==> src/rtl/reg_bus_arbiter.sv <==
// rtl/reg_bus_arbiter.sv - round-robin two-master arbiter for the 5-bit/8-bit register bus
module reg_bus_arbiter #(
    parameter int                ADDR_W      = 5,
    parameter int                DATA_W      = 8,
    parameter int                TIMEOUT_CYC = 255,
    parameter logic [DATA_W-1:0] ERR_DATA    = 8'hEE
) (
    input  logic              osc_clk,
    input  logic              rst_n,
    input  logic              req0,
    input  logic              req1,
    input  logic              we0,
    input  logic              we1,
    input  logic [ADDR_W-1:0] addr0,
    input  logic [ADDR_W-1:0] addr1,
    input  logic [DATA_W-1:0] wdata0,
    input  logic [DATA_W-1:0] wdata1,
    output logic              ack0,
    output logic              ack1,
    output logic [DATA_W-1:0] rdata,
    output logic              err,
    output logic              busy,
    output logic              bus_rd,
    output logic              bus_wr,
    output logic [ADDR_W-1:0] bus_addr,
    output logic [DATA_W-1:0] bus_wdata,
    input  logic [DATA_W-1:0] bus_rdata,
    input  logic              bus_ready
);

    typedef enum logic [1:0] {S_IDLE, S_ISSUE, S_WAIT, S_DONE} state_t;

    // Last WAIT count before the transaction is aborted; counter starts at 0 in the first WAIT cycle
    localparam logic [7:0] CNT_LAST = 8'(TIMEOUT_CYC - 1);

    state_t              state_q, state_d;
    logic                gnt_q, gnt_d;
    logic                last_q, last_d;
    logic                we_q, we_d;
    logic [ADDR_W-1:0]   addr_q, addr_d;
    logic [DATA_W-1:0]   wdata_q, wdata_d;
    logic [7:0]          cnt_q, cnt_d;
    logic                ack0_q, ack0_d;
    logic                ack1_q, ack1_d;
    logic [DATA_W-1:0]   rdata_q, rdata_d;
    logic                err_q, err_d;
    logic                busy_q, busy_d;
    logic                bus_rd_q, bus_rd_d;
    logic                bus_wr_q, bus_wr_d;
    logic                pick;

    // On a tie the master that did not win last time is chosen; a lone request always wins
    assign pick = (req0 && req1) ? ~last_q : req1;

    // Next-state and registered-output computation for the whole transaction sequence
    always_comb begin
        state_d  = state_q;
        gnt_d    = gnt_q;
        last_d   = last_q;
        we_d     = we_q;
        addr_d   = addr_q;
        wdata_d  = wdata_q;
        cnt_d    = cnt_q;
        ack0_d   = 1'b0;
        ack1_d   = 1'b0;
        rdata_d  = '0;
        err_d    = 1'b0;
        bus_rd_d = 1'b0;
        bus_wr_d = 1'b0;
        case (state_q)
            S_IDLE: begin
                if (req0 || req1) begin
                    gnt_d    = pick;
                    we_d     = pick ? we1 : we0;
                    addr_d   = pick ? addr1 : addr0;
                    wdata_d  = pick ? wdata1 : wdata0;
                    bus_rd_d = ~(pick ? we1 : we0);
                    bus_wr_d = pick ? we1 : we0;
                    state_d  = S_ISSUE;
                end
            end
            S_ISSUE: begin
                cnt_d   = 8'd0;
                state_d = S_WAIT;
            end
            S_WAIT: begin
                if (bus_ready) begin
                    rdata_d = we_q ? '0 : bus_rdata;
                    ack0_d  = ~gnt_q;
                    ack1_d  = gnt_q;
                    state_d = S_DONE;
                end else if (cnt_q == CNT_LAST) begin
                    rdata_d = ERR_DATA;
                    err_d   = 1'b1;
                    ack0_d  = ~gnt_q;
                    ack1_d  = gnt_q;
                    state_d = S_DONE;
                end else begin
                    cnt_d = cnt_q + 8'd1;
                end
            end
            S_DONE: begin
                last_d  = gnt_q;
                state_d = S_IDLE;
            end
            default: state_d = S_IDLE;
        endcase
        busy_d = (state_d != S_IDLE);
    end

    // State and output registers; reset clears everything and lets master 0 win the first tie
    always_ff @(posedge osc_clk or negedge rst_n) begin
        if (!rst_n) begin
            state_q  <= S_IDLE;
            gnt_q    <= 1'b0;
            last_q   <= 1'b1;
            we_q     <= 1'b0;
            addr_q   <= '0;
            wdata_q  <= '0;
            cnt_q    <= 8'd0;
            ack0_q   <= 1'b0;
            ack1_q   <= 1'b0;
            rdata_q  <= '0;
            err_q    <= 1'b0;
            busy_q   <= 1'b0;
            bus_rd_q <= 1'b0;
            bus_wr_q <= 1'b0;
        end else begin
            state_q  <= state_d;
            gnt_q    <= gnt_d;
            last_q   <= last_d;
            we_q     <= we_d;
            addr_q   <= addr_d;
            wdata_q  <= wdata_d;
            cnt_q    <= cnt_d;
            ack0_q   <= ack0_d;
            ack1_q   <= ack1_d;
            rdata_q  <= rdata_d;
            err_q    <= err_d;
            busy_q   <= busy_d;
            bus_rd_q <= bus_rd_d;
            bus_wr_q <= bus_wr_d;
        end
    end

    assign ack0      = ack0_q;
    assign ack1      = ack1_q;
    assign rdata     = rdata_q;
    assign err       = err_q;
    assign busy      = busy_q;
    assign bus_rd    = bus_rd_q;
    assign bus_wr    = bus_wr_q;
    assign bus_addr  = addr_q;
    assign bus_wdata = wdata_q;

endmodule

==> config.mk <==
export PLATFORM = ihp-sg13g2
export DESIGN_NAME = reg_bus_arbiter
export DESIGN_NICKNAME = d
export VERILOG_FILES = /design/src/rtl/reg_bus_arbiter.sv
export SDC_FILE = /design/constraint.sdc
export NUM_CORES = 1
export LEC_CHECK = 0
export BUFFER_PORTS_ARGS = -buffer_cell sg13g2_buf_4
export CAP_MARGIN = 20
export CORE_MARGIN = 24
export CORE_UTILIZATION = 40
export CTS_BUF_LIST = sg13g2_buf_16
export CTS_CLUSTER_DIAMETER = 60
export CTS_CLUSTER_SIZE = 6
export DETAILED_ROUTE_END_ITERATION = 6
export PLACE_DENSITY_LB_ADDON = 0.1
export SLEW_MARGIN = 40
export SYNTH_ARGS = -nofsm -noshare
export SYNTH_HDL_FRONTEND = slang
export SYNTH_SLANG_ARGS = --single-unit
==> constraint.sdc <==
create_clock -name osc_clk -period 2.95 [get_ports osc_clk]
set_input_delay 0.295 -clock osc_clk [delete_from_list [all_inputs] [get_ports osc_clk]]
set_output_delay 0.295 -clock osc_clk [all_outputs]
set_load 0.1 [all_outputs]
==> out/qor.csv, run 1 <==
stage;metric;value;unit
status;status;completed;
worst_setup_path;critPathLaunchType;input pin;
floorplan;rows;23;
clock_tree;insertion_delay;160;ps
route;via_per_inst;5.56;
clock_tree;cts_sinks;40;
power_and_ir_drop;pwr-share-clk;24.5;%
sta;setup_tns;0;ps
min_path;min_from;gnt_q$_DFFE_PN0P_;
route;dr.pass1.iters;4;
finish;n_fill_cell;392;
route;vias;1267;
logic_synthesis;synth_warnings;1;
route;routed_wl;6.50;mm
floorplan;start_util;41.5;%
finish;drive_gt1_share;35.1;%
clock_tree;cts-root-buf;buf_16;
worst_setup_path;reg2reg_to;bus_addr[3]$_DFFE_PN0P_;
floorplan;io_pins;68;
finish;nNetsFinal;271;
sta;fin_crit_sh;47.9;%
power_and_ir_drop;comb_power_share;33.7;%
floorplan;core_area;7760;um2
worst_setup_path;endpoint;bus_addr[3]$_DFFE_PN0P_;
floorplan;die_w;138;um
route;wire_per_inst;28.5;um
worst_setup_path;cp_slowest_cell;o21ai_1;
sta;min_period;1410;ps
sta;worst_slack;1540;ps
place;hpwl;5.41;mm
worst_setup_path;path_buf_inv;3;
logic_synthesis;yosysSeqAreaShare;60.8;%
worst_setup_path;worstRegToRegCells;4;
clock_tree;cts_tree;done;
clock_tree;cts_buffer_depth;2;
worst_setup_path;crit_path_max_incr_delay;400;ps
logic_synthesis;ys_seq_elements;40;
power_and_ir_drop;p_int;1.69;mW
sta;drv_fanout;0;
floorplan;n_tap_cell;0;
sta;fin_skew;2.12;ps
worst_setup_path;cp_top_family;buffers and inverters;
clock_tree;postCtsResizedCells;0;
route;drc;0;
worst_setup_path;critical_path_depth;6;
sta;slew-limit-headroom;79.4;%
route;drt.antenna.violating_nets;0;
run;maxCapViolCount;0;
global_route;antenna_found_initial;0;
sta;maxSlewViolCount;0;
floorplan;die_area;19000;um2
power_and_ir_drop;powerDensity;534;nW/um2
worst_setup_path;critPathLaunch;req0;
route;metal2Wirelength;3.59;mm
sta;clock.fmax;708;MHz
logic_synthesis;synth_area;3220;um2
clock_tree;postCtsSetupBuffers;0;
clock_tree;path_clk_slew;20;ps
sta;worst_slew_pin_slew;515;ps
route;wl_metal4;42;um
power_and_ir_drop;leakagePower;238;nW
sta;hold_viol_final;0;
power_and_ir_drop;p_seq_share;41.8;%
clock_tree;numCtsBuffers;9;
logic_synthesis;synth_cell_types;23;
global_route;grtUsageTotal;4.91;%
worst_setup_path;arrival;1450;ps
place;port_buffers;67;
place;dpl_worst_slack;1340;ps
sta;rsz0062_at_grt;no;
clock_tree;postCtsHoldBufs;0;
place;gp_congestion;0.546;
worst_setup_path;crit_top_cell;mux2_1;
worst_setup_path;endpoint_kind;flip-flop;
logic_synthesis;synthCells;148;
floorplan;die_y;138;um
min_path;hp-class;flip-flop to flip-flop;
worst_setup_path;path_max_fanout;8;
logic_synthesis;syn-num-nets;189;
clock_tree;htreeDepth;3;
finish;syn_to_final_growth;43.7;%
logic_synthesis;avgSynthCellArea;21.8;um2
worst_setup_path;regToRegStartpoint;last_q$_DFFE_PN1P_;
worst_setup_path;worstSetupPathType;input pin to flip-flop;
route;metal3_length;2.86;mm
worst_setup_path;crit_required;2990;ps
sta;setup_viol;0;
worst_setup_path;cp_cell_sequence;buf_4, inv_1, o21ai_1, buf_1, mux2_1, mux2_1;
route;drt_iter0_drc;50;
global_route;grt_overflow;0;
global_route;grt_max_degree;9;
power_and_ir_drop;ir_worst_vdd;10200;uV
global_route;grt_pass1_vias;1403;
worst_setup_path;reg2reg_slack;1580;ps
global_route;grt_pass1_wl;9.90;mm
power_and_ir_drop;switching_share;31.7;%
power_and_ir_drop;p_sw;0.784;mW
finish;diodes;0;
cell type report:
type	count	area, um2	share of cell area, %
clock buffers	9	408	8.82
multi-input cells	97	1200	25.8
repair buffers	74	1020	22.1
flip-flops and latches	40	1960	42.3
inverters	8	43.5	0.940
cells in the mapped netlist:
master	number	area share, %
and2_1	3	0.84
a21oi_1	6	1.7
nor2_2	1	0.34
nor4_1	1	0.34
nand4_1	3	1.0
nor2b_2	2	0.79
a21o_1	9	3.5
inv_1	8	1.4
nand3_1	2	0.56
buf_1	2	0.45
buf_2	1	0.28
nand2b_1	3	0.84
nor3_1	2	0.56
a22oi_1	2	0.67
nand2_2	1	0.34
nand2_1	10	2.3
nor2_1	10	2.3
xor2_1	2	0.90
mux2_1	31	17
o21ai_1	6	1.7
nor2b_1	2	0.56
and4_1	1	0.45
dfrbpq_1	40	61
flip-flops by register name, indices dropped and copies added, names as in the netlist:
signal,count
bus_addr,5
err,1
state_q,2
bus_wr,1
bus_wdata,8
we_q,1
ack0,1
busy,1
bus_rd,1
cnt_q,8
last_q,1
ack1,1
gnt_q,1
rdata,8
power groups by stage:
stage	Combinational, mW	Clock (mW)	Sequential (mW)
2_1_floorplan	0.218	0	1.42
3_3_place_gp	0.836	0	1.04
3_5_place_dp	0.847	0	1.04
4_1_cts	0.846	0.616	1.04
5_1_grt	0.876	0.635	1.05
6_report	0.834	0.605	1.03
cells in the final DEF (no fill, tap or decap), types with 2 or more instances in the layout:
cell / netlist / final
nor2b_2: 2 / 2
a21oi_1: 6 / 6
nand2_1: 10 / 10
nor2_1: 10 / 10
a21o_1: 9 / 9
o21ai_1: 6 / 6
nand3_1: 2 / 2
and2_1: 3 / 3
a22oi_1: 2 / 2
inv_1: 8 / 8
buf_4: 0 / 67
nand4_1: 3 / 3
nor3_1: 2 / 2
xor2_1: 2 / 2
nand2b_1: 3 / 3
buf_16: 0 / 9
nor2b_1: 2 / 2
mux2_1: 31 / 31
dfrbpq_1: 40 / 40
buf_1: 2 / 7
routing by layer:
metal	share of wire [%]	up-vias	global-route usage, %
Metal2	55	543	12.9
Metal5	0	-	0
Metal1	-	708	-
Metal4	0.65	0	0
Metal3	44	16	7.40
logic make-up after synthesis:
| kind of cell | share of synthesized area [%] |
|---|---|
| xor+xnor | 0.901 |
| compound gates | 7.60 |
| simple gates | 11.1 |
| mux | 17.5 |
| buf+inv | 2.08 |
| flops | 60.8 |
metrics by stage:
stage	power [mW]	hold WS, ps	std cells	util, %	instance area [um2]
6_report	2.47	277	228	59.7	4630
5_1_grt	2.56	285	228	59.7	4630
4_1_cts	2.50	277	228	59.7	4630
3_5_place_dp	1.89	276	219	54.4	4220
3_3_place_gp	1.87	265	219	54.4	4220
2_1_floorplan	1.64	244	148	-	3220
how the worst min path moves through the flow:
stage	to	slack (ps)	cells past startpoint
finish	ack0$_DFF_PN0_	280	1
global route	rdata[4]$_DFF_PN0_	280	2
CTS	rdata[4]$_DFF_PN0_	280	2
detailed placement	ack0$_DFF_PN0_	280	1
global placement	ack0$_DFF_PN0_	270	1
floorplan	ack0$_DFF_PN0_	240	1
worst reg2reg max path, stage by stage (launching register included):
cell and delay, ps:
dfrbpq_1 170, o21ai_1 420, buf_1 320, mux2_1 220, mux2_1 110
Power figures use the tool's default switching activity.
==> run 2, diff against run 1 <==
==> constraint.sdc (replaced) <==
create_clock -name osc_clk -period 1.42 [get_ports osc_clk]
set_input_delay 0.142 -clock osc_clk [delete_from_list [all_inputs] [get_ports osc_clk]]
set_output_delay 0.142 -clock osc_clk [all_outputs]
set_load 0.1 [all_outputs]
==> run 2 against run 1 <==
Register-to-register slack worse by 1300 ps; die area stayed put; clock power is 110% higher; core utilization is 0.63 points higher; critical path depth is 1 lower; combinational power is 110% higher; clock-buffer cell count stayed put; sequential share of layout area is 0.44 points lower; cell count is 1.8% higher; worst hold slack worse by 150 ps; critical path type is now flip-flop to flip-flop.
==> out/qor.csv, run 2 (same netlist as run 1, synthesis figures left out) <==
stage;metric;value;unit;change
finish;diodes;0;;unchanged
finish;final_cell_mix;67 x buf_4, 40 x dfrbpq_1, 31 x mux2_1;;
finish;nNetsFinal;275;;+1.5%
clock_tree;cts_buffer_depth;2;;unchanged
place;hpwl;5.60;mm;+3.4%
global_route;top_usage_layer;Metal2;;
finish;drive_gt1_share;35.8;%;+0.69 points
route;wire_per_inst;28.9;um;+1.5%
global_route;metal3_usage;7.62;%;+0.22 points
worst_setup_path;cp_slowest_cell;dfrbpq_1;;
clock_tree;cts_tree;done;;
clock_tree;cts_sinks;40;;unchanged
floorplan;core_area;7760;um2;unchanged
global_route;metal2_usage;13.2;%;+0.31 points
worst_setup_path;regToRegStartpoint;cnt_q[0]$_DFFE_PN0P_;;
floorplan;io_pins;68;;unchanged
sta;worst_slack;275;ps;-1260 ps
sta;clock.fmax;873;MHz;
min_path;min_from;bus_rdata[4];;
worst_setup_path;reg2reg_slack;270;ps;-1310 ps
route;metal2Wirelength;3.87;mm;+7.8%
global_route;grt_overflow;0;;unchanged
status;status;completed;;
worst_setup_path;worstRegToRegCells;5;;+1
place;port_buffers;67;;unchanged
clock_tree;postCtsResizedCells;0;;unchanged
finish;final_common_cell;buf_4;;
floorplan;die_w;138;um;unchanged
min_path;hp-class;input pin to flip-flop;;
global_route;grt_pass1_vias;1431;;+2.0%
sta;setup_tns;0;ps;unchanged
sta;setup_viol;0;;unchanged
global_route;grt_max_degree;9;;unchanged
route;drc;0;;unchanged
place;dpl_worst_slack;303;ps;-1030 ps
route;drt.antenna.violating_nets;0;;unchanged
global_route;grtUsageTotal;5.04;%;+0.13 points
worst_setup_path;cp_cell_sequence;nand4_1, nor4_1, nand2_1, xor2_1, o21ai_1;;
route;via_per_inst;5.46;;-1.8%
finish;syn_to_final_growth;45.2;%;
clock_tree;numCtsBuffers;9;;unchanged
power_and_ir_drop;powerDensity;1110;nW/um2;+110%
clock_tree;cts-root-buf;buf_16;;
clock_tree;postCtsSetupBuffers;0;;unchanged
route;dr.pass1.iters;4;;unchanged
floorplan;die_y;138;um;unchanged
sta;rsz0062_at_grt;no;;
floorplan;start_util;41.5;%;unchanged
clock_tree;htreeDepth;3;;unchanged
finish;n_fill_cell;385;;-1.8%
worst_setup_path;path_max_fanout;8;;unchanged
route;wl_metal4;38;um;-9.5%
worst_setup_path;crit_path_max_incr_delay;260;ps;-140 ps
power_and_ir_drop;ir_worst_vdd;12500;uV;+23%
clock_tree;postCtsHoldBufs;0;;unchanged
sta;hold_viol_final;0;;unchanged
finish;final_core_util;60.3;%;+0.63 points
route;metal3_length;2.80;mm;-2.3%
min_path;min_to;rdata[4]$_DFF_PN0_;;
global_route;antenna_found_initial;0;;unchanged
worst_setup_path;worstSetupPathType;flip-flop to flip-flop;;
global_route;metal4_usage;0;%;unchanged
route;vias;1266;;-0.079%
sta;maxSlewViolCount;0;;unchanged
floorplan;n_tap_cell;0;;unchanged
sta;worst_slew_pin_slew;258;ps;-257 ps
sta;fin_skew;1.72;ps;-0.403 ps
route;routed_wl;6.71;mm;+3.2%
worst_setup_path;reg2reg_to;cnt_q[6]$_DFFE_PN0P_;;
clock_tree;path_clk_slew;20;ps;about the same
min_path;whs_path_depth;2;;+1
sta;drv_fanout;0;;unchanged
worst_setup_path;endpoint_kind;flip-flop;;
sta;min_period;1150;ps;
worst_setup_path;arrival;1170;ps;-280 ps
worst_setup_path;critPathLaunchType;flip-flop;;
worst_setup_path;crit_required;1450;ps;-1540 ps
floorplan;rows;23;;unchanged
sta;slew-limit-headroom;89.7;%;+10 points
global_route;grt_pass1_wl;10.3;mm;+3.8%
clock_tree;insertion_delay;160;ps;about the same
power_and_ir_drop;finalPower;5.18;mW;+110%
sta;fin_crit_sh;80.6;%;
power_and_ir_drop;leakagePower;237;nW;-0.32%
run;maxCapViolCount;0;;unchanged
floorplan;die_area;19000;um2;unchanged
place;gp_congestion;0.548;;+0.48%
route;drt_iter0_drc;47;;-6.0%
-- run 2: changes by cell type in the layout (fill, tap and decap cells not counted), sizes merged --
cell,before,now
buf,83,87
-- run 2: routing by layer --
layer	up-vias	part of all wire (%)
Metal1	716	-
Metal2	542	58
Metal3	8	42
Metal4	0	0.57
Metal5	-	0
-- run 2: worst max-delay path by stage --
stage | slack [ps] | start | endpoint
2_1_floorplan | 310 | cnt_q[6]$_DFFE_PN0P_ | cnt_q[2]$_DFFE_PN0P_
3_3_place_gp | 330 | req0 | bus_wdata[6]$_DFFE_PN0P_
3_5_place_dp | 300 | cnt_q[0]$_DFFE_PN0P_ | cnt_q[6]$_DFFE_PN0P_
4_1_cts | 290 | cnt_q[0]$_DFFE_PN0P_ | cnt_q[6]$_DFFE_PN0P_
5_1_grt | 190 | cnt_q[0]$_DFFE_PN0P_ | cnt_q[6]$_DFFE_PN0P_
6_report | 270 | cnt_q[0]$_DFFE_PN0P_ | cnt_q[6]$_DFFE_PN0P_
-- run 2: critical path, delay by kind of cell (launching register included) --
family           cells  cell delay, ps
AND/OR/NAND/NOR      3             570
XOR/XNOR             1             110
flip-flops           1             260
AO/OA/AOI/OAI        1              80
-- run 2: where the power goes --
group	internal [mW]	switching [mW]
clock network	0.918	0.341
logic	0.618	1.15
registers	2.00	0.147
total	3.54	1.64
-- run 2: through the flow --
stage | instances | hold slack, ps | instance area [um2]
4_1_cts | 232 | 118 | 4680
3_3_place_gp | 223 | 265 | 4270
6_report | 232 | 129 | 4680
2_1_floorplan | 148 | 229 | 3220
5_1_grt | 232 | 116 | 4680
3_5_place_dp | 223 | 275 | 4270
-- run 2: final cells by class --
cell class	instances	area [um2]	share of cell area [%]
clock buffer	9	408	8.72
sequential	40	1960	41.9
multi-input combinational	97	1200	25.6
inverter	8	43.5	0.931
timing repair buffer	78	1070	22.9
==> run 3, diff against run 2 <==
==> constraint.sdc (replaced) <==
create_clock -name osc_clk -period 1.1 [get_ports osc_clk]
set_input_delay 0.11 -clock osc_clk [delete_from_list [all_inputs] [get_ports osc_clk]]
set_output_delay 0.11 -clock osc_clk [all_outputs]
set_load 0.1 [all_outputs]
==> run 3 against run 2 <==
Sequential share of layout area is 1.1 points lower; via count is 3.3% higher; clock power is 29% higher; clock-buffer cell count stayed put; non-clock buffer count is 11 higher; critical path type unchanged.
==> out/qor.csv, run 3 (same netlist as run 1, synthesis figures left out) <==
stage;metric;value;unit;change
status;status;completed;;
place;placed_cells;233;;+4.5%
worst_setup_path;worstSetupPathType;flip-flop to flip-flop;;
floorplan;die_y;138;um;unchanged
route;dr.pass1.iters;4;;unchanged
worst_setup_path;path_max_fanout;4;;-4
finish;final_common_cell;buf_4;;
sta;min_period;1030;ps;-115 ps
finish;n_fill_cell;380;;-1.3%
worst_setup_path;endpoint_kind;flip-flop;;
route;via_per_inst;5.38;;-1.4%
route;wire_per_inst;28.1;um;-2.8%
worst_setup_path;arrival;1070;ps;-100 ps
sta;fin_skew;1.35;ps;-0.368 ps
place;port_buffers;67;;unchanged
power_and_ir_drop;finalPower;6.74;mW;+30%
global_route;grt_pass1_vias;1517;;+6.0%
sta;setup_tns;0;ps;unchanged
floorplan;die_area;19000;um2;unchanged
sta;maxSlewViolCount;0;;unchanged
floorplan;start_util;41.5;%;unchanged
route;drc;0;;unchanged
finish;nNetsFinal;286;;+4.0%
route;maxUsedRoutingLayer;Metal4;;
sta;hold_viol_final;0;;unchanged
place;hpwl;5.65;mm;+1.0%
place;gp_congestion;0.544;;-0.84%
finish;final_core_util;61.9;%;+1.6 points
finish;final_cell_mix;68 x buf_4, 40 x dfrbpq_1, 31 x mux2_1;;
min_path;hp-class;input pin to flip-flop;;
clock_tree;cts_buffer_depth;2;;unchanged
route;drt_iter0_drc;32;;-32%
power_and_ir_drop;leakagePower;230;nW;-2.8%
power_and_ir_drop;powerDensity;1400;nW/um2;+27%
route;routed_wl;6.83;mm;+1.8%
route;wl_metal4;28;um;-26%
run;maxCapViolCount;0;;unchanged
clock_tree;cts_tree;done;;
finish;diodes;0;;unchanged
worst_setup_path;crit_required;1140;ps;-310 ps
sta;fin_crit_sh;93.6;%;+13 points
clock_tree;insertion_delay;160;ps;about the same
floorplan;rows;23;;unchanged
finish;syn_to_final_growth;49.0;%;
sta;worst_slew_pin_slew;222;ps;-36.2 ps
global_route;grt_overflow;0;;unchanged
power_and_ir_drop;ir_worst_vdd;7550;uV;-40%
sta;holdWs;101;ps;-27.9 ps
sta;drv_fanout;0;;unchanged
worst_setup_path;critPathLaunchType;flip-flop;;
finish;drive_gt1_share;37.0;%;+1.3 points
finish;instances_no_fill;243;;+4.7%
route;vias;1308;;+3.3%
route;metal2Wirelength;3.90;mm;+0.72%
global_route;grt_pass1_wl;10.3;mm;about the same
global_route;grtUsageTotal;5.04;%;+0.0052 points
clock_tree;htreeDepth;3;;unchanged
route;drt.antenna.violating_nets;0;;unchanged
floorplan;io_pins;68;;unchanged
clock_tree;cts-root-buf;buf_16;;
clock_tree;cts_sinks;40;;unchanged
sta;setup_viol;0;;unchanged
sta;slew-limit-headroom;91.1;%;+1.4 points
global_route;antenna_found_initial;0;;unchanged
clock_tree;numCtsBuffers;9;;unchanged
floorplan;die_w;138;um;unchanged
global_route;grt_max_degree;9;;unchanged
floorplan;n_tap_cell;0;;unchanged
sta;rsz0062_at_grt;no;;
floorplan;core_area;7760;um2;unchanged
route;metal3_length;2.90;mm;+3.8%
sta;clock.fmax;971;MHz;+11%
clock_tree;path_clk_slew;20;ps;about the same
-- run 3: cell types whose count changed in the layout (fill, tap and decap cells not counted), sizes merged --
cell	previous run	this run
buf	87	98
-- run 3: report_power, final --
group	switching [mW]	total (mW)	internal, mW
Clock	0.436	1.62	1.19
Sequential	0.158	2.74	2.58
Combinational	1.54	2.38	0.836
-- run 3: worst paths after layout --
check	start	to	slack, ps	depth (start not counted)
worst max-delay path	cnt_q[3]$_DFFE_PN0P_	cnt_q[2]$_DFFE_PN0P_	70	6
worst min-delay path	bus_rdata[4]	rdata[4]$_DFF_PN0_	100	2
worst max register to register	cnt_q[3]$_DFFE_PN0P_	cnt_q[2]$_DFFE_PN0P_	70	6
min in group asynchronous	rst_n	cnt_q[5]$_DFFE_PN0P_	130	1
worst min register to register	gnt_q$_DFFE_PN0P_	ack0$_DFF_PN0_	260	1
max in group asynchronous	rst_n	rdata[6]$_DFF_PN0_	610	3
-- run 3: per-stage QoR --
stage | setup slack, ps | cell area (um2)
6_report | 70.2 | 4800
5_1_grt | 18.0 | 4800
4_1_cts | 65.9 | 4790
3_5_place_dp | 18.1 | 4370
3_3_place_gp | 73.8 | 4370
2_1_floorplan | 18.1 | 3220
-- run 3: what timing repair did --
action | 4_1_cts | 5_1_grt
hold buffers | 0 | 0
setup endpoints to repair | 1 | 3
resized for setup | 0 | 2
pin swaps | 0 | 0
setup buffers | 1 | 0
-- run 3: metal layers --
| layer | global-route usage [%] | up-vias |
|---|---|---|
| Metal5 | 0 | - |
| Metal4 | 0 | 0 |
| Metal3 | 7.93 | 8 |
| Metal2 | 12.8 | 562 |
| Metal1 | - | 738 |
-- run 3: layout make-up --
cell class | count | area, um2 | share of cell area, %
flip-flops and latches | 40 | 1960 | 40.8
inverters | 8 | 43.5 | 0.907
repair buffers | 89 | 1180 | 24.6
clock buffers | 9 | 408 | 8.50
multi-input cells | 97 | 1210 | 25.2
-- run 3: critical path, cell delays in order, from the launching register on --
cell and delay, ps:
dfrbpq_1 210, and4_1 180, nand4_1 80, buf_2 110, nand2_2 60, mux2_1 170
a21o_1 110
